This design was run with a modified .lib file in place of the original IHP SG13G2 PDK's. Gate delays, capacitances and power were changed (see the excerpt below), so these are not the results of the original IHP SG13G2. The PDK's .lef, .gds and wire RC files are unchanged.

$ cat src/rtl/sdram_bist_pkg.sv
// rtl/sdram_bist_pkg.sv - shared types and constants for the SDRAM traffic generator/checker
package sdram_bist_pkg;

  typedef enum logic [2:0] {
    S_IDLE,
    S_WR_REQ,
    S_WR_DATA,
    S_WR_WAIT,
    S_RD_REQ,
    S_RD_DATA,
    S_RD_WAIT,
    S_DONE
  } state_t;

  localparam logic [1:0] MODE_ALT  = 2'd0;
  localparam logic [1:0] MODE_INC  = 2'd1;
  localparam logic [1:0] MODE_LFSR = 2'd2;

  // Fibonacci taps 16,14,13,11 as bit positions 15,13,12,10
  localparam logic [15:0] LFSR_TAPS = 16'hB400;

  function automatic logic [15:0] lfsr_next(input logic [15:0] s);
    return {s[14:0], ^(s & LFSR_TAPS)};
  endfunction

endpackage

$ cat src/rtl/sdram_bist_pattern.sv
// rtl/sdram_bist_pattern.sv - data pattern for word index k; SDRAM_BIST_LFSR_EN builds the LFSR mode
module sdram_bist_pattern
  import sdram_bist_pkg::*;
#(
  parameter int DATA_W = 16,
  parameter int K_W    = 6
) (
  input  logic              clk,
  input  logic              rst_n,
  input  logic              load,
  input  logic              step,
  input  logic [1:0]        mode,
  input  logic [DATA_W-1:0] seed,
  input  logic [K_W-1:0]    k,
  output logic [DATA_W-1:0] word
);

`ifdef SDRAM_BIST_LFSR_EN
  logic [15:0] lfsr;

  // All-zero is the LFSR's lock-up state, so a zero seed is replaced by 1
  always_ff @(posedge clk) begin
    if (!rst_n) begin
      lfsr <= '0;
    end else if (load) begin
      lfsr <= (16'(seed) == 16'h0) ? 16'h0001 : 16'(seed);
    end else if (step) begin
      lfsr <= lfsr_next(lfsr);
    end
  end
`else
  wire unused_ok = ^{clk, rst_n, load, step};
`endif

  always_comb begin
    word = k[0] ? ~seed : seed;
    if (mode == MODE_INC) word = seed + DATA_W'(k);
`ifdef SDRAM_BIST_LFSR_EN
    if (mode == MODE_LFSR) word = DATA_W'(lfsr);
`endif
  end

endmodule

$ cat src/rtl/sdram_bist.sv
// rtl/sdram_bist.sv - write/read-back traffic generator and checker for sdram_core
// SDRAM_BIST_LFSR_EN enables the LFSR pattern mode.
module sdram_bist
  import sdram_bist_pkg::*;
#(
  parameter int DATA_W      = 16,
  parameter int ADDR_W      = 24,
  parameter int NUM_W       = 10,
  parameter int BURST_LEN   = 8,
  parameter int NUM_BURSTS  = 4,
  parameter int ADDR_STRIDE = 512,
  parameter int TIMEOUT     = 4096
) (
  input  logic              clk,
  input  logic              rst_n,
  input  logic              start,
  input  logic [1:0]        mode,
  input  logic [DATA_W-1:0] seed,
  input  logic [ADDR_W-1:0] base_addr,
  output logic [ADDR_W-1:0] wr_addr,
  output logic [ADDR_W-1:0] rd_addr,
  output logic [NUM_W-1:0]  wr_num,
  output logic [NUM_W-1:0]  rd_num,
  output logic [DATA_W-1:0] wr_data,
  output logic              wr_request,
  output logic              rd_request,
  input  logic              wr_allow,
  input  logic              rd_allow,
  input  logic [DATA_W-1:0] rd_data,
  input  logic              busy,
  output logic              running,
  output logic              done,
  output logic              pass,
  output logic [15:0]       err_cnt,
  output logic [ADDR_W-1:0] first_err_addr,
  output logic [DATA_W-1:0] first_err_data,
  output logic              timeout,
  output logic              proto_err
);

  localparam int K_W  = $clog2(NUM_BURSTS * BURST_LEN + 1);
  localparam int B_W  = $clog2(NUM_BURSTS + 1);
  localparam int WD_W = $clog2(TIMEOUT + 1);

  state_t              state, state_nx;
  logic [NUM_W-1:0]    beat;
  logic [B_W-1:0]      burst;
  logic [K_W-1:0]      k;
  logic [WD_W-1:0]     wd;
  logic [ADDR_W-1:0]   base_q, burst_addr;
  logic [1:0]          mode_q;
  logic [DATA_W-1:0]   seed_q, exp_word;
  logic                start_ok, wr_beat, rd_beat, last_beat, last_burst, wd_fire;

  assign start_ok   = start && (state == S_IDLE || state == S_DONE);
  assign wr_beat    = (state == S_WR_DATA) && wr_allow;
  assign rd_beat    = (state == S_RD_DATA) && rd_allow;
  assign last_beat  = (beat == NUM_W'(BURST_LEN - 1));
  assign last_burst = (burst == B_W'(NUM_BURSTS - 1));

  assign running    = (state != S_IDLE) && (state != S_DONE);
  assign done       = (state == S_DONE);
  assign pass       = done && (err_cnt == 16'h0) && !timeout && !proto_err;
  assign wr_request = (state == S_WR_REQ) && !busy;
  assign rd_request = (state == S_RD_REQ) && !busy;
  assign wr_addr    = burst_addr;
  assign rd_addr    = burst_addr;
  assign wr_num     = NUM_W'(BURST_LEN);
  assign rd_num     = NUM_W'(BURST_LEN);

  always_ff @(posedge clk) begin
    if (!rst_n) state <= S_IDLE;
    else        state <= state_nx;
  end

  always_comb begin
    state_nx = state;
    wd_fire  = 1'b0;
    case (state)
      S_IDLE, S_DONE: if (start)                 state_nx = S_WR_REQ;
      S_WR_REQ:       if (!busy)                 state_nx = S_WR_DATA;
      S_WR_DATA:      if (wr_allow && last_beat) state_nx = S_WR_WAIT;
      S_WR_WAIT:      if (!busy)                 state_nx = last_burst ? S_RD_REQ : S_WR_REQ;
      S_RD_REQ:       if (!busy)                 state_nx = S_RD_DATA;
      S_RD_DATA:      if (rd_allow && last_beat) state_nx = S_RD_WAIT;
      S_RD_WAIT:      if (!busy)                 state_nx = last_burst ? S_DONE : S_RD_REQ;
      default:                                   state_nx = S_IDLE;
    endcase
    // Watchdog only bites when the state would otherwise stay put
    if (running && wd == WD_W'(TIMEOUT - 1) && state_nx == state) begin
      state_nx = S_DONE;
      wd_fire  = 1'b1;
    end
  end

  always_ff @(posedge clk) begin
    if (!rst_n) begin
      beat <= '0; burst <= '0; k <= '0; wd <= '0;
      base_q <= '0; burst_addr <= '0; mode_q <= '0; seed_q <= '0;
      err_cnt <= '0; first_err_addr <= '0; first_err_data <= '0;
      timeout <= 1'b0; proto_err <= 1'b0;
    end else begin
      wd <= (state_nx != state) ? '0 : (running ? wd + WD_W'(1) : wd);
      if (start_ok) begin
        mode_q <= mode; seed_q <= seed; base_q <= base_addr; burst_addr <= base_addr;
        beat <= '0; burst <= '0; k <= '0;
        err_cnt <= '0; first_err_addr <= '0; first_err_data <= '0;
        timeout <= 1'b0; proto_err <= 1'b0;
      end else begin
        if (wr_beat || rd_beat) begin
          k    <= k + K_W'(1);
          beat <= last_beat ? '0 : beat + NUM_W'(1);
        end
        if ((state == S_WR_WAIT && state_nx == S_WR_REQ) ||
            (state == S_RD_WAIT && state_nx == S_RD_REQ)) begin
          burst      <= burst + B_W'(1);
          burst_addr <= burst_addr + ADDR_W'(ADDR_STRIDE);
        end
        if (state == S_WR_WAIT && state_nx == S_RD_REQ) begin
          burst      <= '0;
          burst_addr <= base_q;
          k          <= '0;
        end
        if (rd_beat && rd_data != exp_word) begin
          if (err_cnt != 16'hFFFF) err_cnt <= err_cnt + 16'd1;
          if (err_cnt == 16'h0) begin
            first_err_addr <= burst_addr + ADDR_W'(beat);
            first_err_data <= rd_data;
          end
        end
        if (wd_fire) timeout <= 1'b1;
        if ((wr_allow && state != S_WR_DATA) || (rd_allow && state != S_RD_DATA))
          proto_err <= 1'b1;
      end
    end
  end

  sdram_bist_pattern #(.DATA_W(DATA_W), .K_W(K_W)) u_wr_pat (
    .clk   (clk),
    .rst_n (rst_n),
    .load  (state == S_WR_REQ && burst == '0),
    .step  (wr_beat),
    .mode  (mode_q),
    .seed  (seed_q),
    .k     (k),
    .word  (wr_data)
  );

  sdram_bist_pattern #(.DATA_W(DATA_W), .K_W(K_W)) u_rd_pat (
    .clk   (clk),
    .rst_n (rst_n),
    .load  (state == S_RD_REQ && burst == '0),
    .step  (rd_beat),
    .mode  (mode_q),
    .seed  (seed_q),
    .k     (k),
    .word  (exp_word)
  );

endmodule

$ cat config.mk
export PLATFORM = ihp-sg13g2
export DESIGN_NAME = sdram_bist
export DESIGN_NICKNAME = d
export VERILOG_FILES = /design/src/rtl/sdram_bist_pkg.sv /design/src/rtl/sdram_bist_pattern.sv /design/src/rtl/sdram_bist.sv
export SDC_FILE = /design/constraint.sdc
export NUM_CORES = 1
export LEC_CHECK = 0
export ABC_AREA = 1
export BUFFER_PORTS_ARGS = -buffer_cell sg13g2_buf_2
export CAP_MARGIN = 20
export CORE_ASPECT_RATIO = 0.7
export CORE_UTILIZATION = 47
export DETAILED_ROUTE_END_ITERATION = 10
export LIB_FILES = /design/modified/sg13g2_stdcell_typ_1p20V_25C.lib
export PLACE_DENSITY = 0.68
export REMOVE_ABC_BUFFERS = 1
export SYNTH_ARGS = -nofsm -noshare
export SYNTH_HDL_FRONTEND = slang
export SYNTH_HIERARCHICAL = 1
export SYNTH_SLANG_ARGS = --single-unit
$ cat constraint.sdc
create_clock -name clk -period 6.4 [get_ports clk]
set_input_delay 0.32 -clock clk [delete_from_list [all_inputs] [get_ports clk]]
set_output_delay 0.32 -clock clk [all_outputs]
set_load 0.005 [all_outputs]
$ cat ihp-sg13g2_excerpts/config.mk
# Excerpt of ihp-sg13g2/config.mk
# A value set with ?= is a default, which the design's own settings replace.
export DONT_USE_CELLS += \
sg13g2_lgcp_1 \
sg13g2_sighold \
sg13g2_slgcp_1 \
sg13g2_dfrbp_2
export MIN_ROUTING_LAYER    ?= Metal2
export MAX_ROUTING_LAYER    ?= Metal5
$ cat ihp-sg13g2_excerpts/tech.lef
# Excerpt of ihp-sg13g2/lef/sg13g2_tech.lef
LAYER Metal2
  TYPE ROUTING ;
  DIRECTION VERTICAL ;
  PITCH 0.48 ;
  WIDTH 0.20 ;
END Metal2
LAYER Metal3
  TYPE ROUTING ;
  DIRECTION HORIZONTAL ;
  PITCH 0.42 ;
  WIDTH 0.20 ;
END Metal3
LAYER Metal4
  TYPE ROUTING ;
  DIRECTION VERTICAL ;
  PITCH 0.48 ;
  WIDTH 0.20 ;
END Metal4
LAYER Metal5
  TYPE ROUTING ;
  DIRECTION HORIZONTAL ;
  PITCH 0.42 ;
  WIDTH 0.20 ;
END Metal5
# Excerpt of ihp-sg13g2/lef/sg13g2_stdcell.lef
SITE CoreSite
  CLASS CORE ;
  SIZE 0.48 BY 3.78 ;
END CoreSite
$ cat ihp-sg13g2_excerpts/setRC.tcl
# Excerpt of ihp-sg13g2/setRC.tcl
# Resistance in kohm and capacitance in pF, per um of wire. Final timing uses extracted values instead.
set_layer_rc -layer Metal2 -resistance 2.53519E-03 -capacitance 1.69121E-04
set_layer_rc -layer Metal3 -resistance 1.54329E-03 -capacitance 1.82832E-04
set_layer_rc -layer Metal4 -resistance 6.31424E-04 -capacitance 1.66454E-04
set_layer_rc -layer Metal5 -resistance 6.84051E-04 -capacitance 8.57431E-05
set_wire_rc -signal -resistance 2.07259E-03 -capacitance 1.73072E-04
set_wire_rc -clock -resistance 2.48603E-03 -capacitance 1.44812E-04
$ cat ihp-sg13g2_excerpts/modified/cells.lib
/* modified .lib: these are not the original PDK's values */
/* Excerpt of the modified library that the flow read. It holds, for a selection of cell families,
   the type with the most total area after synthesis of the first run. It also covers part of the
   worst setup path after layout of the first run. Delay tables are given for some arcs of that
   path, cut to the rows and columns near its slews and loads. Of an arc's conditions, only those
   that set its delay on the path are kept. The other tables are samples, cut to their first index
   points. Other cells, attributes and tables are omitted. */
/* /design/modified/sg13g2_stdcell_typ_1p20V_25C.lib (modified) */
library (sg13g2_stdcell_typ_1p20V_25C) {
  delay_model : table_lookup;
  capacitive_load_unit (1,pf);
  leakage_power_unit : "1pW";
  time_unit : "1ns";
  voltage_unit : "1V";
  nom_voltage : 1.2;
  power_lut_template (POWER_7x7ds1) {
    variable_1 : input_transition_time;
    variable_2 : total_output_net_capacitance;
  }
  lu_table_template (TIMING_DELAY_7x7ds1) {
    variable_1 : input_net_transition;
    variable_2 : total_output_net_capacitance;
  }
  power_lut_template (passive_POWER_7x1ds1) {
    variable_1 : input_transition_time;
  }
  cell (sg13g2_a21oi_1) {
    area : 9.072;
    cell_leakage_power : 112.187;
    pin (Y) {
      direction : "output";
      function : "!((A1*A2)+B1)";
      timing () {
        related_pin : "B1";
        timing_sense : negative_unate;
        timing_type : combinational;
        when : "(A1 * !A2)";
        cell_fall (TIMING_DELAY_7x7ds1) {
          index_1 ("0.0186, 0.0966, 0.174");
          index_2 ("0.001, 0.0234");
          values ( \
            "0.0309429, 0.103351", \
            "0.0612274, 0.167527", \
            "0.0773429, 0.215476" \
          );
        }
      }
      internal_power () {
        related_pin : "B1";
        rise_power (POWER_7x7ds1) {
          index_1 ("0.0186, 0.0966");
          index_2 ("0.001, 0.0234, 0.039");
          values ( \
            "0.00211659, 0.00253889, 0.00249994", \
            "0.00206049, 0.00230401, 0.00234934" \
          );
        }
      }
    }
    pin (A1) {
      direction : "input";
      capacitance : 0.0030742;
      rise_capacitance : 0.00304564;
      fall_capacitance : 0.00310276;
    }
    pin (A2) {
      direction : "input";
      capacitance : 0.00311048;
      rise_capacitance : 0.00315774;
      fall_capacitance : 0.00306322;
    }
    pin (B1) {
      direction : "input";
      capacitance : 0.00293586;
      rise_capacitance : 0.00300778;
      fall_capacitance : 0.00286395;
    }
  }
  cell (sg13g2_and3_1) {
    area : 12.7008;
    cell_leakage_power : 143.729;
    pin (X) {
      direction : "output";
      function : "(A*B*C)";
      timing () {
        related_pin : "A";
        timing_sense : positive_unate;
        timing_type : combinational;
        cell_rise (TIMING_DELAY_7x7ds1) {
          index_1 ("0.0186, 0.0966, 0.174");
          index_2 ("0.001, 0.0234");
          values ( \
            "0.147437, 0.271433", \
            "0.199588, 0.324422", \
            "0.237552, 0.364903" \
          );
        }
      }
    }
    pin (A) {
      direction : "input";
      capacitance : 0.00289072;
      rise_capacitance : 0.0028826;
      fall_capacitance : 0.00289883;
    }
    pin (B) {
      direction : "input";
      capacitance : 0.00286643;
      rise_capacitance : 0.00291444;
      fall_capacitance : 0.00281841;
    }
    pin (C) {
      direction : "input";
      capacitance : 0.00287563;
      rise_capacitance : 0.00293734;
      fall_capacitance : 0.00281392;
    }
  }
  cell (sg13g2_buf_1) {
    area : 7.2576;
    cell_leakage_power : 143.412;
    pin (X) {
      direction : "output";
      function : "A";
      timing () {
        related_pin : "A";
        timing_sense : positive_unate;
        timing_type : combinational;
        cell_rise (TIMING_DELAY_7x7ds1) {
          index_1 ("0.0966, 0.174");
          index_2 ("0.0234, 0.039, 0.0648");
          values ( \
            "0.173104, 0.223735, 0.30704", \
            "0.198104, 0.248638, 0.332084" \
          );
        }
      }
    }
    pin (A) {
      direction : "input";
      capacitance : 0.00282924;
      rise_capacitance : 0.00286591;
      fall_capacitance : 0.00279256;
    }
  }
  cell (sg13g2_dfrbpq_1) {
    area : 48.9888;
    cell_leakage_power : 515.621;
    pin (Q) {
      direction : "output";
      function : "IQ";
      timing () {
        related_pin : "CLK";
        timing_sense : non_unate;
        timing_type : rising_edge;
        cell_rise (TIMING_DELAY_7x7ds1) {
          index_1 ("0.0186, 0.0966");
          index_2 ("0.0234, 0.039, 0.0648");
          values ( \
            "0.427603, 0.511203, 0.649912", \
            "0.501225, 0.585049, 0.723067" \
          );
        }
      }
    }
    pin (CLK) {
      direction : "input";
      capacitance : 0.00238192;
      rise_capacitance : 0.00255364;
      fall_capacitance : 0.00218159;
      internal_power () {
        rise_power (passive_POWER_7x1ds1) {
          index_1 ("0.0186, 0.0966, 0.174");
          values ( \
            "0.0174539, 0.0168436, 0.0168853" \
          );
        }
      }
    }
    pin (D) {
      direction : "input";
      capacitance : 0.00122087;
      rise_capacitance : 0.0012122;
      fall_capacitance : 0.00122956;
    }
    pin (RESET_B) {
      direction : "input";
      capacitance : 0.00437453;
      rise_capacitance : 0.00438307;
      fall_capacitance : 0.00436741;
    }
    ff (IQ,IQN) {
      clear : "RESET_B'";
      clocked_on : "CLK";
      next_state : "D";
    }
  }
  cell (sg13g2_inv_1) {
    area : 5.4432;
    cell_leakage_power : 99.5451;
    pin (Y) {
      direction : "output";
      function : "!(A)";
      timing () {
        related_pin : "A";
        timing_sense : negative_unate;
        timing_type : combinational;
        cell_rise (TIMING_DELAY_7x7ds1) {
          index_1 ("0.0186, 0.0966, 0.174");
          index_2 ("0.001, 0.0234");
          values ( \
            "0.0226212, 0.0933866", \
            "0.0438167, 0.140117", \
            "0.0544052, 0.177133" \
          );
        }
      }
    }
    pin (A) {
      direction : "input";
      capacitance : 0.0026954;
      rise_capacitance : 0.00274405;
      fall_capacitance : 0.00264677;
    }
  }
  cell (sg13g2_nand2_1) {
    area : 7.2576;
    cell_leakage_power : 65.8089;
    pin (Y) {
      direction : "output";
      function : "!(A*B)";
      timing () {
        related_pin : "A";
        timing_sense : negative_unate;
        timing_type : combinational;
        cell_fall (TIMING_DELAY_7x7ds1) {
          index_1 ("0.0966, 0.174");
          index_2 ("0.001, 0.0234");
          values ( \
            "0.0979227, 0.306358", \
            "0.121679, 0.372216" \
          );
        }
      }
    }
    pin (A) {
      direction : "input";
      capacitance : 0.00308795;
      rise_capacitance : 0.00313257;
      fall_capacitance : 0.00304332;
    }
    pin (B) {
      direction : "input";
      capacitance : 0.00318659;
      rise_capacitance : 0.00331275;
      fall_capacitance : 0.00306041;
    }
  }
  cell (sg13g2_nor2_1) {
    area : 7.2576;
    cell_leakage_power : 74.6312;
    pin (Y) {
      direction : "output";
      function : "!(A+B)";
      internal_power () {
        related_pin : "B";
        rise_power (POWER_7x7ds1) {
          index_1 ("0.0186, 0.0966, 0.174");
          index_2 ("0.001, 0.0234");
          values ( \
            "0.00208262, 0.00247215", \
            "0.00200484, 0.002236", \
            "0.00214851, 0.00221537" \
          );
        }
      }
    }
    pin (A) {
      direction : "input";
      capacitance : 0.00285824;
      rise_capacitance : 0.00283145;
      fall_capacitance : 0.00288503;
    }
    pin (B) {
      direction : "input";
      capacitance : 0.00274392;
      rise_capacitance : 0.0028132;
      fall_capacitance : 0.00267462;
    }
  }
  cell (sg13g2_nor4_1) {
    area : 10.8864;
    pin (Y) {
      direction : "output";
      function : "!(A+B+C+D)";
      timing () {
        related_pin : "D";
        timing_sense : negative_unate;
        timing_type : combinational;
        cell_rise (TIMING_DELAY_7x7ds1) {
          index_1 ("0.0186, 0.0966");
          index_2 ("0.001, 0.0234");
          values ( \
            "0.0898158, 0.429262", \
            "0.120633, 0.461362" \
          );
        }
      }
    }
    pin (A) {
      direction : "input";
      capacitance : 0.00280754;
      rise_capacitance : 0.00277526;
      fall_capacitance : 0.00283982;
    }
    pin (B) {
      direction : "input";
      capacitance : 0.00282282;
      rise_capacitance : 0.00281424;
      fall_capacitance : 0.00283139;
    }
    pin (C) {
      direction : "input";
      capacitance : 0.00279399;
      rise_capacitance : 0.002807;
      fall_capacitance : 0.00278097;
    }
    pin (D) {
      direction : "input";
      capacitance : 0.00266263;
      rise_capacitance : 0.00274899;
      fall_capacitance : 0.00257629;
    }
  }
  cell (sg13g2_o21ai_1) {
    area : 9.072;
    cell_leakage_power : 103.845;
    pin (Y) {
      direction : "output";
      function : "!((A1+A2)*B1)";
      timing () {
        related_pin : "A2";
        timing_sense : negative_unate;
        timing_type : combinational;
        cell_rise (TIMING_DELAY_7x7ds1) {
          index_1 ("0.0186, 0.0966, 0.174, 0.3294, 0.6408");
          index_2 ("0.001, 0.0234, 0.039");
          values ( \
            "0.068426, 0.253146, 0.378771", \
            "0.10284, 0.294831, 0.420868", \
            "0.126994, 0.33555, 0.4621", \
            "0.161841, 0.411246, 0.545253", \
            "0.213272, 0.532101, 0.690772" \
          );
        }
      }
    }
    pin (A1) {
      direction : "input";
      capacitance : 0.00354013;
      rise_capacitance : 0.00363739;
      fall_capacitance : 0.00344287;
    }
    pin (A2) {
      direction : "input";
      capacitance : 0.00350763;
      rise_capacitance : 0.00370392;
      fall_capacitance : 0.00331134;
    }
    pin (B1) {
      direction : "input";
      capacitance : 0.00337011;
      rise_capacitance : 0.0034646;
      fall_capacitance : 0.00327562;
    }
  }
  cell (sg13g2_or4_1) {
    area : 14.5152;
    cell_leakage_power : 196.092;
    pin (X) {
      direction : "output";
      function : "(A+B+C+D)";
      timing () {
        related_pin : "A";
        timing_sense : positive_unate;
        timing_type : combinational;
        cell_rise (TIMING_DELAY_7x7ds1) {
          index_1 ("0.0186, 0.0966");
          index_2 ("0.001, 0.0234, 0.039");
          values ( \
            "0.0830865, 0.168745, 0.223092", \
            "0.136075, 0.221545, 0.275911" \
          );
        }
      }
    }
    pin (A) {
      direction : "input";
      capacitance : 0.00274312;
      rise_capacitance : 0.00275708;
      fall_capacitance : 0.00272916;
    }
    pin (B) {
      direction : "input";
      capacitance : 0.00264698;
      rise_capacitance : 0.00268419;
      fall_capacitance : 0.00260978;
    }
    pin (C) {
      direction : "input";
      capacitance : 0.00261225;
      rise_capacitance : 0.00266629;
      fall_capacitance : 0.00255823;
    }
    pin (D) {
      direction : "input";
      capacitance : 0.00252523;
      rise_capacitance : 0.00263576;
      fall_capacitance : 0.00241469;
    }
  }
  cell (sg13g2_tiehi) {
    area : 7.2576;
    cell_leakage_power : 67.9373;
    pin (L_HI) {
      direction : "output";
      function : "1";
    }
  }
  cell (sg13g2_xnor2_1) {
    area : 14.5152;
    cell_leakage_power : 276.569;
    pin (Y) {
      direction : "output";
      function : "!(A^B)";
      timing () {
        related_pin : "B";
        timing_sense : positive_unate;
        timing_type : combinational;
        when : "A";
        cell_rise (TIMING_DELAY_7x7ds1) {
          index_1 ("0.0186, 0.0966, 0.174, 0.3294");
          index_2 ("0.001, 0.0234");
          values ( \
            "0.0844092, 0.167271", \
            "0.12441, 0.209141", \
            "0.150882, 0.236721", \
            "0.188273, 0.277208" \
          );
        }
      }
      timing () {
        related_pin : "B";
        timing_sense : non_unate;
        timing_type : combinational;
        cell_rise (TIMING_DELAY_7x7ds1) {
          index_1 ("0.0186, 0.0966, 0.174, 0.3294");
          index_2 ("0.001, 0.0234, 0.039");
          values ( \
            "0.0584536, 0.22346, 0.335089", \
            "0.0935445, 0.268117, 0.380105", \
            "0.115552, 0.310616, 0.423806", \
            "0.145338, 0.385018, 0.508655" \
          );
        }
      }
    }
    pin (A) {
      direction : "input";
      capacitance : 0.00562179;
      rise_capacitance : 0.00565498;
      fall_capacitance : 0.0055886;
    }
    pin (B) {
      direction : "input";
      capacitance : 0.00508831;
      rise_capacitance : 0.00510961;
      fall_capacitance : 0.00506701;
    }
  }
}
Results with the modified .lib:
**Use of the excerpt's cells after synthesis of the first run**

Instances and area:

| cell | number | area of all instances (um^2) |
|---|---|---|
| dfrbpq_1 | 159 | 7789.2 |
| nor2_1 | 214 | 1553.1 |
| a21oi_1 | 112 | 1016.1 |
| inv_1 | 173 | 941.7 |
| xnor2_1 | 60 | 870.9 |
| o21ai_1 | 90 | 816.5 |
| buf_1 | 85 | 616.9 |
| nand2_1 | 32 | 232.2 |
| nor4_1 | 19 | 206.8 |
| and3_1 | 5 | 63.5 |
| or4_1 | 1 | 14.5 |
| tiehi | 1 | 7.3 |
| other types (22) | 317 | 3592.1 |
| all cells | 1268 | 17720.8 |

**Slew, load and delay along the final worst setup path of the first run**

Loads are pin plus wire capacitance. Wire resistance can move a delay away from a plain table lookup.

- Path type: flip-flop to flip-flop
- Clock arrival at the launching flip-flop: 0.4762 ns

Arc by arc:

| cell | timing arc | transitions | wire delay to the input (ns) | slew at the input (ns) | fanout | load capacitance (pF) | arc delay (ns) |
|---|---|---|---|---|---|---|---|
| dfrbpq_1 | CLK to Q | rise to rise | 0.0000 | 0.0282 | 8 | 0.0407 | 0.5292 |
| xor2_1 | B to X | rise to fall | 0.0004 | 0.3279 | 2 | 0.0098 | 0.2166 |
| nor2b_2 | B_N to Y | fall to fall | 0.0001 | 0.1542 | 1 | 0.0062 | 0.1666 |
| nor2b_2 | A to Y | fall to rise | 0.0001 | 0.0441 | 2 | 0.0158 | 0.1045 |
| nor2b_2 | A to Y | rise to fall | 0.0002 | 0.1046 | 1 | 0.0063 | 0.0633 |
| nor2b_2 | A to Y | fall to rise | 0.0001 | 0.0410 | 2 | 0.0143 | 0.0973 |
| nor2b_2 | A to Y | rise to fall | 0.0002 | 0.0965 | 1 | 0.0063 | 0.0616 |
| nor2b_2 | A to Y | fall to rise | 0.0000 | 0.0395 | 2 | 0.0137 | 0.0945 |
| nor2b_2 | A to Y | rise to fall | 0.0002 | 0.0935 | 2 | 0.0086 | 0.0655 |
| o21ai_1 | A2 to Y | fall to rise | 0.0001 | 0.0426 | 2 | 0.0095 | 0.1496 |
| buf_1 | A to X | rise to rise | 0.0001 | 0.1477 | 8 | 0.0374 | 0.2346 |
| nor2_1 | B to Y | rise to fall | 0.0004 | 0.1833 | 1 | 0.0089 | 0.1152 |
| xnor2_1 | B to Y | fall to rise | 0.0001 | 0.0801 | 1 | 0.0064 | 0.1276 |
| xnor2_1 | B to Y | rise to rise | 0.0001 | 0.1196 | 1 | 0.0051 | 0.1480 |
| nand2_1 | A to Y | rise to fall | 0.0000 | 0.1060 | 1 | 0.0038 | 0.1277 |
| nor4_1 | D to Y | fall to rise | 0.0000 | 0.0902 | 1 | 0.0059 | 0.1928 |
| nand4_1 | A to Y | rise to fall | 0.0001 | 0.2030 | 1 | 0.0049 | 0.2647 |
| o21ai_1 | A2 to Y | fall to rise | 0.0000 | 0.2197 | 3 | 0.0115 | 0.2407 |
| nor2_1 | B to Y | rise to fall | 0.0001 | 0.1962 | 6 | 0.0244 | 0.2070 |
| buf_1 | A to X | fall to fall | 0.0002 | 0.1696 | 5 | 0.0401 | 0.2312 |
| buf_1 | A to X | fall to fall | 0.0012 | 0.1508 | 7 | 0.0352 | 0.2124 |
| buf_1 | A to X | fall to fall | 0.0002 | 0.1336 | 5 | 0.0219 | 0.1722 |
| buf_1 | A to X | fall to fall | 0.0001 | 0.0897 | 8 | 0.0398 | 0.2036 |
| o21ai_1 | A2 to Y | fall to rise | 0.0008 | 0.1489 | 1 | 0.0065 | 0.1688 |
| a21oi_1 | B1 to Y | rise to fall | 0.0001 | 0.1331 | 1 | 0.0018 | 0.0733 |

- Arrival: 4.7500 ns
- Required time: 6.6244 ns
- Setup slack: 1.8745 ns

Results with the modified .lib:
==> qor.yml, run 1 <==
hpwl_um: 31300
fin_tns_setup_ns: 0
antenna_left: 0
cts_resized: 0
cts_setup_buffers: 0
num-fill-cells: 2044
rows: 42
gp_congestion: 0.534
path_clk_slew_ns: 0.03
clock_path_buffers: 3
first_pass_iters: 4
gr-total-overflow: 0
fanout_violations: 1
die_h_um: 197
numCtsBuffers: 49
diodes: 0
start_util_pct: 48.2
cts-htree-levels: 5
report.final.slew_viol_count: 0
tightest_slew_ns: 0.668
routed_via_density: 5.30
clock.fmax_mhz: 221
insertion_delay_ns: 0.49
grt_pass1_vias: 9156
drc: 0
finalCritPeriodShare_pct: 70.7
power_leakage_nw: 1190
cp-start-kind: "flip-flop"
port_buffers: 190
outcome: "finished, violations left"
slew_headroom_pct: 73.4
synthCells: 1264
worstPathRequired_ns: 6.62
yosysWarnings: 5
root_buffer: "buf_8"
wl_per_cell_um: 23.4
layout-drive-gt1-share_pct: 19.8
drv_cap: 0
violations: "max-fanout violations"
path_class: "reg2reg"
cts_hold_buf: 0
syn_avg_cell_area_sq_um: 14.0
grt_max_degree: 17
finalHoldViolations: 0
grt_pass1_wl_um: 59700
crit_arrival_ns: 4.75
vias: 8757
fin_crit_ns: 4.53
synth.cell_area_sq_um: 17700
core_sq_um: 36700
ios: 211
fin_skew_ns: 0.0172
cp-end-kind: "flip-flop"
fin_nets: 1717
dpl.cell_count: 1602
layout.cells.non_filler: 1652
hold_ws_ns: 0.0623
tritoncts: "done"
wirelength_um: 38700
cp_max_fo: 8
antenna_found_initial: 0
fin_util_pct: 59.7
ir_drop_v: 0.00320
p_per_area_nw_per_um2: 171
detail_route.iter0.violations: 331
tap_cells: 0
finalSetupViolations: 0
die-width_um: 267
die_area_sq_um: 52700
grt_usage_pct: 9.54
grt_setup_unrepaired: "no"
min_path_type: "in2reg"
cts_sinks: 159
area_growth_pct: 23.9
## state kept, by name, indices dropped and copies added, names as in the netlist, 10 cells and up
signal,count
first_err_addr,24
err_cnt,16
base_q,24
beat,10
rd_addr,24
seed_q,16
wd,13
first_err_data,16
## cell type report
class                           instances  area (sq um)  share of cell area, %
Timing Repair Buffer                  255          2200                   10.0
Clock inverter                          1          5.44                 0.0248
Inverter                              183          1030                   4.70
Sequential cell                       159          7790                   35.5
Multi-Input combinational cell        826          8090                   36.9
Tie cell                              179          1300                   5.93
Clock buffer                           49          1500                   6.86
## layout by cell type (no fill, tap or decap), types with 16 or more instances in the layout
master and count:
buf_8 33, nor4_1 18, a21oi_1 112, tiehi 161, nand2_1 32, xor2_1 31, nor3_1 96, buf_16 16
xnor2_1 60, nor2b_1 47, buf_1 65, o21ai_1 90, nor3_2 24, nor2_1 212, nor2b_2 27, inv_1 173
buf_2 190, tielo 18, dfrbpq_1 159
## power breakdown
| part | total [mW] | internal (mW) | switching (mW) |
|---|---|---|---|
| clock | 1.21 | 0.851 | 0.354 |
| sequential | 2.25 | 2.21 | 0.0389 |
| combinational | 0.299 | 0.134 | 0.165 |
| total | 3.75 | 3.19 | 0.557 |
## through the flow
step | power (mW) | instance area (sq um) | setup slack, ns
finish | 3.75 | 21900 | 1.87
global route | 3.85 | 21900 | 1.44
CTS | 3.76 | 21900 | 1.91
detailed placement | 2.57 | 20400 | 1.95
global placement | 2.56 | 20400 | 2.21
floorplan | 2.44 | 18200 | 0.781
## critical path: stages, from the launching register on
cell      delay (ns)
dfrbpq_1        0.53
xor2_1          0.22
nor2b_2         0.17
nor2b_2         0.10
nor2b_2         0.06
nor2b_2         0.10
nor2b_2         0.06
nor2b_2         0.09
nor2b_2         0.07
o21ai_1         0.15
buf_1           0.23
nor2_1          0.12
xnor2_1         0.13
xnor2_1         0.15
nand2_1         0.13
nor4_1          0.19
nand4_1         0.26
o21ai_1         0.24
nor2_1          0.21
buf_1           0.23
buf_1           0.21
buf_1           0.17
buf_1           0.20
o21ai_1         0.17
a21oi_1         0.07
## routing by layer
layer   up-vias  global-route usage (%)  wire length, um
Metal4        0                  0.0497              422
Metal3       88                    16.9            18200
Metal5        -                       0                0
Metal2     3912                    21.6            20000
Metal1     4757                       -                -
## worst paths after layout
path                     startpoint                               to  slack [ns]  cells past startpoint
max          seed_q[2]$_SDFFE_PN0P_  first_err_addr[20]$_SDFFE_PP0P_        1.87                     24
min                         seed[7]           seed_q[7]$_SDFFE_PN0P_        0.06                      3
max reg2reg  seed_q[2]$_SDFFE_PN0P_  first_err_addr[20]$_SDFFE_PP0P_        1.87                     24
min reg2reg   burst[2]$_SDFFE_PP0P_            burst[2]$_SDFFE_PP0P_        0.54                      2
Power figures use the tool's default switching activity.
==> run 2: changes to the inputs <==
==> constraint.sdc (replaced) <==
create_clock -name clk -period 4.6 [get_ports clk]
set_input_delay 0.23 -clock clk [delete_from_list [all_inputs] [get_ports clk]]
set_output_delay 0.23 -clock clk [all_outputs]
set_load 0.005 [all_outputs]
Results with the modified .lib:
==> qor.yml, run 2 (synthesis gave the netlist of run 1 again) <==
outcome: "finished, violations left"  # unchanged
violations: "max-fanout violations"  # unchanged
final_common_cell: "nor2_1"  # unchanged
cp-start-kind: "flip-flop"  # unchanged
multiInputGateArea_sq_um: 8090  # unchanged
antenna_left: 0  # unchanged
layout_common_cells: "212 x nor2_1, 193 x buf_2, 173 x inv_1"  # was 212 x nor2_1, 190 x buf_2, 173 x inv_1
vias: 9020  # was 8757
cts-htree-levels: 5  # unchanged
fin_ws_ns: 0.484  # was 1.87 ns
insertion_delay_ns: 0.48  # was 0.49 ns
detail_route.iter0.violations: 363  # was 331
ios: 211  # unchanged
wl_metal4_um: 892  # was 422 um
hpwl_um: 31100  # was 31300 um
hold_depth: 3  # unchanged
port_buffers: 190  # unchanged
min_path_type: "in2reg"  # unchanged
p_clk_share_pct: 31.9  # was 32.1%
layout-drive-gt1-share_pct: 19.7  # was 19.8%
grt_pass1_wl_um: 61000  # was 59700 um
wirelength_um: 39300  # was 38700 um
area_growth_pct: 27.1  # was 23.9%
antenna_found_initial: 0  # unchanged
fin_skew_ns: 0.00765  # was 0.0172 ns
finalCritPeriodShare_pct: 89.5  # was 70.7%
diodes: 0  # unchanged
die_h_um: 197  # unchanged
clock_path_buffers: 3  # unchanged
cp-end-kind: "flip-flop"  # unchanged
p_comb_share_pct: 8.4  # was 8.0%
tap_cells: 0  # unchanged
place_ws_ns: 0.545  # was 1.95 ns
p_per_area_nw_per_um2: 233  # was 171 nW/um^2
root_buffer: "buf_8"  # unchanged
fin_crit_ns: 4.12  # was 4.53 ns
seqPwrFrac_pct: 59.7  # was 59.9%
num-fill-cells: 1948  # was 2044
cts_sinks: 159  # unchanged
finalSetupViolations: 0  # unchanged
grt_max_degree: 17  # unchanged
critPathSlowestCell: "dfrbpq_1"  # unchanged
tightest_slew_ns: 0.682  # was 0.668 ns
core_sq_um: 36700  # unchanged
gr-total-overflow: 0  # unchanged
metal2_length_um: 19800  # was 20000 um
max_stage_delay_ns: 0.44  # was 0.53 ns
drc: 0  # unchanged
slew_headroom_pct: 72.8  # was 73.4%
worstPathRequired_ns: 4.81  # was 6.62 ns
power.switching_mw: 0.777  # was 0.557 mW
r2r_cells: 24  # unchanged
path_class: "reg2reg"  # unchanged
ir_drop_v: 0.00379  # was 0.00320 V
intPower_mw: 4.46  # was 3.19 mW
die-width_um: 267  # unchanged
fin_nets: 1752  # was 1717
path_delay_family: "simple AND/OR/NAND/NOR gates"  # unchanged
cp_max_fo: 8  # unchanged
power_leakage_nw: 1180  # was 1190 nW
p_sw_share_pct: 14.8  # about the same
grt_setup_unrepaired: "no"  # unchanged
tritoncts: "done"  # unchanged
die_area_sq_um: 52700  # unchanged
drv_cap: 0  # unchanged
path_cells: "nor2_1 -> inv_1 -> a21oi_2 -> nor2b_2 -> nor2b_2 -> nor2b_2 -> nor2b_2 -> nor2b_2 -> nor2b_2 -> nor2b_2 -> o21ai_1 -> buf_2 -> nor2_1 -> xnor2_1 -> xnor2_1 -> nand2_1 -> nor4_1 -> nand4_1 -> o21ai_1 -> nor2_1 -> buf_1 -> buf_1 -> o21ai_1 -> a21oi_1"  # was xor2_1 -> nor2b_2 -> nor2b_2 -> nor2b_2 -> nor2b_2 -> nor2b_2 -> nor2b_2 -> nor2b_2 -> o21ai_1 -> buf_1 -> nor2_1 -> xnor2_1 -> xnor2_1 -> nand2_1 -> nor4_1 -> nand4_1 -> o21ai_1 -> nor2_1 -> buf_1 -> buf_1 -> buf_1 -> buf_1 -> o21ai_1 -> a21oi_1
wl_per_cell_um: 23.3  # was 23.4 um
total_power_mw: 5.24  # was 3.75 mW
cpMostUsedCell: "nor2b_2"  # unchanged
seqCellArea_sq_um: 7790  # unchanged
numCtsBuffers: 49  # unchanged
cts_setup_buffers: 0  # unchanged
wl_metal3_um: 18500  # was 18200 um
finalHoldViolations: 0  # unchanged
cp.depth: 24  # unchanged
crit_arrival_ns: 4.33  # was 4.75 ns
gp_congestion: 0.530  # was 0.534
start_util_pct: 48.2  # unchanged
first_pass_iters: 5  # was 4
rows: 42  # unchanged
routed_via_density: 5.35  # was 5.30
path_buf_inv: 4  # was 5
path_clk_slew_ns: 0.03  # about the same
grt_usage_pct: 9.79  # was 9.54%
grt_pass1_vias: 9424  # was 9156
hold_ws_ns: 0.0503  # was 0.0623 ns
top_layer_used: "Metal4"  # unchanged
fanout_violations: 1  # unchanged
report.final.slew_viol_count: 0  # unchanged
clock.fmax_mhz: 243  # was 221 MHz
-- run 2: changes by cell type in the layout (fill, tap and decap cells not counted), sizes merged --
cell / before / now
buf: 304 / 307
dlygate4sd3: 0 / 32
-- run 2: area by class of cell --
type	instances	area share (%)
clock inverter	1	0.0242
clock buffer	49	6.69
sequential	159	34.6
timing repair buffer	290	12.3
multi-input combinational	826	36.0
tie	179	5.78
inverter	183	4.58
-- run 2: per-stage QoR --
stage	utilization, %	cells	cell area [sq um]	TNS [ns]
after floorplan	-	1347	18200	-34.98
after global placement	55.7	1605	20500	0
after detailed placement	55.7	1605	20500	0
after CTS	61.2	1686	22500	0
after global routing	61.2	1687	22500	0
final	61.2	1687	22500	0
-- run 2: power by group through the flow --
stage	clock network [mW]	registers [mW]	logic, mW
2_1_floorplan	0	3.14	0.248
3_3_place_gp	0	3.15	0.409
3_5_place_dp	0	3.16	0.414
4_1_cts	1.69	3.13	0.435
5_1_grt	1.76	3.13	0.489
6_report	1.67	3.13	0.439
-- run 2: final timing paths --
path,start,endpoint,slack (ns)
worst max-delay path,seed_q[1]$_SDFFE_PN0P_,first_err_addr[6]$_SDFFE_PP0P_,0.48
worst min-delay path,rd_data[10],first_err_data[10]$_SDFFE_PP0P_,0.05
worst max register to register,seed_q[1]$_SDFFE_PN0P_,first_err_addr[6]$_SDFFE_PP0P_,0.48
worst min register to register,burst[2]$_SDFFE_PP0P_,burst[2]$_SDFFE_PP0P_,0.53
-- run 2: repair_timing --
item                                    4_1_cts  5_1_grt
resized for setup                             0        1
endpoints found under the setup margin        0        1
hold endpoints to repair                     31        1
hold buffers                                 31        1
-- run 2: tightest hold or removal path, stage by stage --
cell and delay [ns]:
buf_2 0.08, inv_1 0.06, a21oi_1 0.09
-- run 2: layer usage --
layer,GRT usage (%),vias to the layer above
Metal2,22.7,4029
Metal1,-,4840
Metal4,0.0746,0
Metal5,0,-
Metal3,17.0,151
==> run 3: changes to the inputs <==
--- a/config.mk
+++ b/config.mk
@@ -5,14 +5,13 @@
 export SDC_FILE = /design/constraint.sdc
 export NUM_CORES = 1
 export LEC_CHECK = 0
-export ABC_AREA = 1
 export BUFFER_PORTS_ARGS = -buffer_cell sg13g2_buf_2
 export CAP_MARGIN = 20
 export CORE_ASPECT_RATIO = 0.7
 export CORE_UTILIZATION = 47
 export DETAILED_ROUTE_END_ITERATION = 10
 export LIB_FILES = /design/modified/sg13g2_stdcell_typ_1p20V_25C.lib
-export PLACE_DENSITY = 0.68
+export PLACE_DENSITY = 0.67
 export REMOVE_ABC_BUFFERS = 1
 export SYNTH_ARGS = -nofsm -noshare
 export SYNTH_HDL_FRONTEND = slang
Results with the modified .lib:
==> qor.yml, run 3 <==
outcome: "finished, violations left"  # unchanged
violations: "max-fanout violations"  # unchanged
grt_pass1_vias: 10500  # was 9424
gp_congestion: 0.539  # was 0.530
numCtsBuffers: 49  # unchanged
cpMostUsedCell: "buf_1"  # was nor2b_2
hpwl_um: 35800  # was 31100 um
synthCells: 1323  # was 1264
tightest_slew_ns: 0.753  # was 0.682 ns
ir_drop_v: 0.00369  # was 0.00379 V
power.switching_mw: 0.735  # was 0.777 mW
port_buffers: 190  # unchanged
wl_metal3_um: 22100  # was 18500 um
core_sq_um: 40000  # was 36700 sq um
grt_pass1_wl_um: 69200  # was 61000 um
cp-end-kind: "flip-flop"  # unchanged
insertion_delay_ns: 0.49  # was 0.48 ns
area_growth_pct: 22.4  # was 27.1%
path_delay_family: "simple AND/OR/NAND/NOR gates"  # unchanged
finalHoldViolations: 0  # unchanged
intPower_mw: 4.36  # was 4.46 mW
routed_via_density: 5.80  # was 5.35
syn_avg_cell_area_sq_um: 14.5  # was 14.0 sq um
finalSetupViolations: 0  # unchanged
num-fill-cells: 2254  # was 1948
hold_depth: 3  # unchanged
synth.cell_area_sq_um: 19100  # was 17700 sq um
tritoncts: "done"  # unchanged
fin_skew_ns: 0.00854  # was 0.00765 ns
drc: 0  # unchanged
antenna_left: 0  # unchanged
report.final.slew_viol_count: 0  # unchanged
p_sw_share_pct: 14.4  # was 14.8%
cp-start-kind: "flip-flop"  # unchanged
antenna_found_initial: 0  # unchanged
drv_cap: 0  # unchanged
start_util_pct: 47.8  # was 48.2%
layout_common_cells: "198 x buf_2, 168 x nand2_1, 161 x tiehi"  # was 212 x nor2_1, 193 x buf_2, 173 x inv_1
yosysWarnings: 5  # unchanged
slew_headroom_pct: 70.0  # was 72.8%
cp_max_fo: 8  # unchanged
critPathSlowestCell: "nand4_1"  # was dfrbpq_1
wirelength_um: 44800  # was 39300 um
rows: 44  # was 42
vias: 10100  # was 9020
first_pass_iters: 5  # unchanged
wl_metal4_um: 985  # was 892 um
grt_setup_unrepaired: "no"  # unchanged
metal2_length_um: 21700  # was 19800 um
path_buf_inv: 4  # unchanged
dpl.cell_count: 1690  # was 1605
crit_arrival_ns: 4.51  # was 4.33 ns
fanout_violations: 1  # unchanged
path_cells: "buf_1 -> and2_1 -> nand4_1 -> a21oi_1 -> a221oi_1 -> xnor2_1 -> xnor2_1 -> nand4_1 -> nor4_2 -> nor3_1 -> buf_1 -> buf_1 -> buf_1 -> nand2b_1 -> a21oi_1 -> nor3_1"  # was nor2_1 -> inv_1 -> a21oi_2 -> nor2b_2 -> nor2b_2 -> nor2b_2 -> nor2b_2 -> nor2b_2 -> nor2b_2 -> nor2b_2 -> o21ai_1 -> buf_2 -> nor2_1 -> xnor2_1 -> xnor2_1 -> nand2_1 -> nor4_1 -> nand4_1 -> o21ai_1 -> nor2_1 -> buf_1 -> buf_1 -> o21ai_1 -> a21oi_1
fin_nets: 1809  # was 1752
clock_path_buffers: 3  # unchanged
path_clk_slew_ns: 0.03  # about the same
seqPwrFrac_pct: 60.3  # was 59.7%
max_stage_delay_ns: 0.51  # was 0.44 ns
finalCritPeriodShare_pct: 93.4  # was 89.5%
final_common_cell: "buf_2"  # was nor2_1
grt_max_degree: 17  # unchanged
total_power_mw: 5.10  # was 5.24 mW
wl_per_cell_um: 25.7  # was 23.3 um
r2r_cells: 16  # was 24
cts-htree-levels: 5  # unchanged
tap_cells: 0  # unchanged
grt_usage_pct: 10.3  # was 9.79%
root_buffer: "buf_8"  # unchanged
die-width_um: 276  # was 267 um
p_clk_share_pct: 33.1  # was 31.9%
seqCellArea_sq_um: 7790  # about the same
fin_crit_ns: 4.29  # was 4.12 ns
min_path_type: "in2reg"  # unchanged
rrSetupSlack_ns: 0.31  # was 0.48 ns
detail_route.iter0.violations: 576  # was 363
multiInputGateArea_sq_um: 9800  # was 8090 sq um
die_area_sq_um: 56300  # was 52700 sq um
gr-total-overflow: 0  # unchanged
layout-drive-gt1-share_pct: 15.9  # was 19.7%
layout.cells.non_filler: 1744  # was 1687
fin_util_pct: 58.6  # was 61.2%
cts_sinks: 159  # unchanged
ios: 211  # unchanged
path_class: "reg2reg"  # unchanged
worstPathRequired_ns: 4.82  # was 4.81 ns
power_leakage_nw: 1320  # was 1180 nW
clock.fmax_mhz: 233  # was 243 MHz
diodes: 0  # unchanged
p_per_area_nw_per_um2: 218  # was 233 nW/um^2
cp.depth: 16  # was 24
p_comb_share_pct: 6.6  # was 8.4%
die_h_um: 204  # was 197 um
[run 3: final timing paths]
path / startpoint / to
worst max-delay path: seed_q[4]$_SDFFE_PN0P_ / first_err_addr[11]$_SDFFE_PP0P_
worst min-delay path: seed[8] / seed_q[8]$_SDFFE_PN0P_
worst max register to register: seed_q[4]$_SDFFE_PN0P_ / first_err_addr[11]$_SDFFE_PP0P_
worst min register to register: wd[12]$_SDFFE_PP0P_ / wd[12]$_SDFFE_PP0P_
[run 3: per-layer routing]
metal,share of wire [%],global-route usage (%),vias up
Metal5,0.027,0,-
Metal3,49,18.7,199
Metal4,2.2,0.162,4
Metal1,-,-,5314
Metal2,48,22.9,4593
[run 3: power by group through the flow]
stage | Combinational [mW] | Clock (mW) | Sequential (mW)
3_5_place_dp | 0.328 | 0 | 3.10
3_3_place_gp | 0.325 | 0 | 3.10
2_1_floorplan | 0.172 | 0 | 3.11
6_report | 0.335 | 1.69 | 3.07
5_1_grt | 0.371 | 1.77 | 3.08
4_1_cts | 0.330 | 1.71 | 3.07
[run 3: layout make-up]
class | count | share of cell area [%]
Tie cell | 179 | 5.55
Timing Repair Buffer | 326 | 11.7
Sequential cell | 159 | 33.3
Clock buffer | 49 | 6.42
Clock inverter | 1 | 0.0232
Inverter | 50 | 1.19
Multi-Input combinational cell | 980 | 41.9
[run 3: repair_timing]
action,in CTS,in global routing
endpoints found under the setup margin,0,28
hold endpoints to repair,1,0
resized for setup,0,9
setup buffers,0,3
hold buffers,1,0
[run 3: worst min-delay path, delay by kind of cell]
kind	cells	cell delay (ns)
AO/OA/AOI/OAI	1	0.07
buffers and inverters	1	0.06
AND/OR/NAND/NOR	1	0.06
[run 3: stage by stage]
| stage | TNS [ns] | worst slack [ns] | hold WS (ns) | area [sq um] |
|---|---|---|---|---|
| 3_3_place_gp | 0 | 0.351 | 0.486 | 21800 |
| 4_1_cts | 0 | 0.197 | 0.00446 | 23400 |
| 3_5_place_dp | 0 | 0.245 | 0.496 | 21800 |
| 5_1_grt | 0 | 0.00266 | 0.0110 | 23400 |
| 2_1_floorplan | -84.26 | -1.78 | 0.364 | 19200 |
| 6_report | 0 | 0.305 | 0.0296 | 23400 |
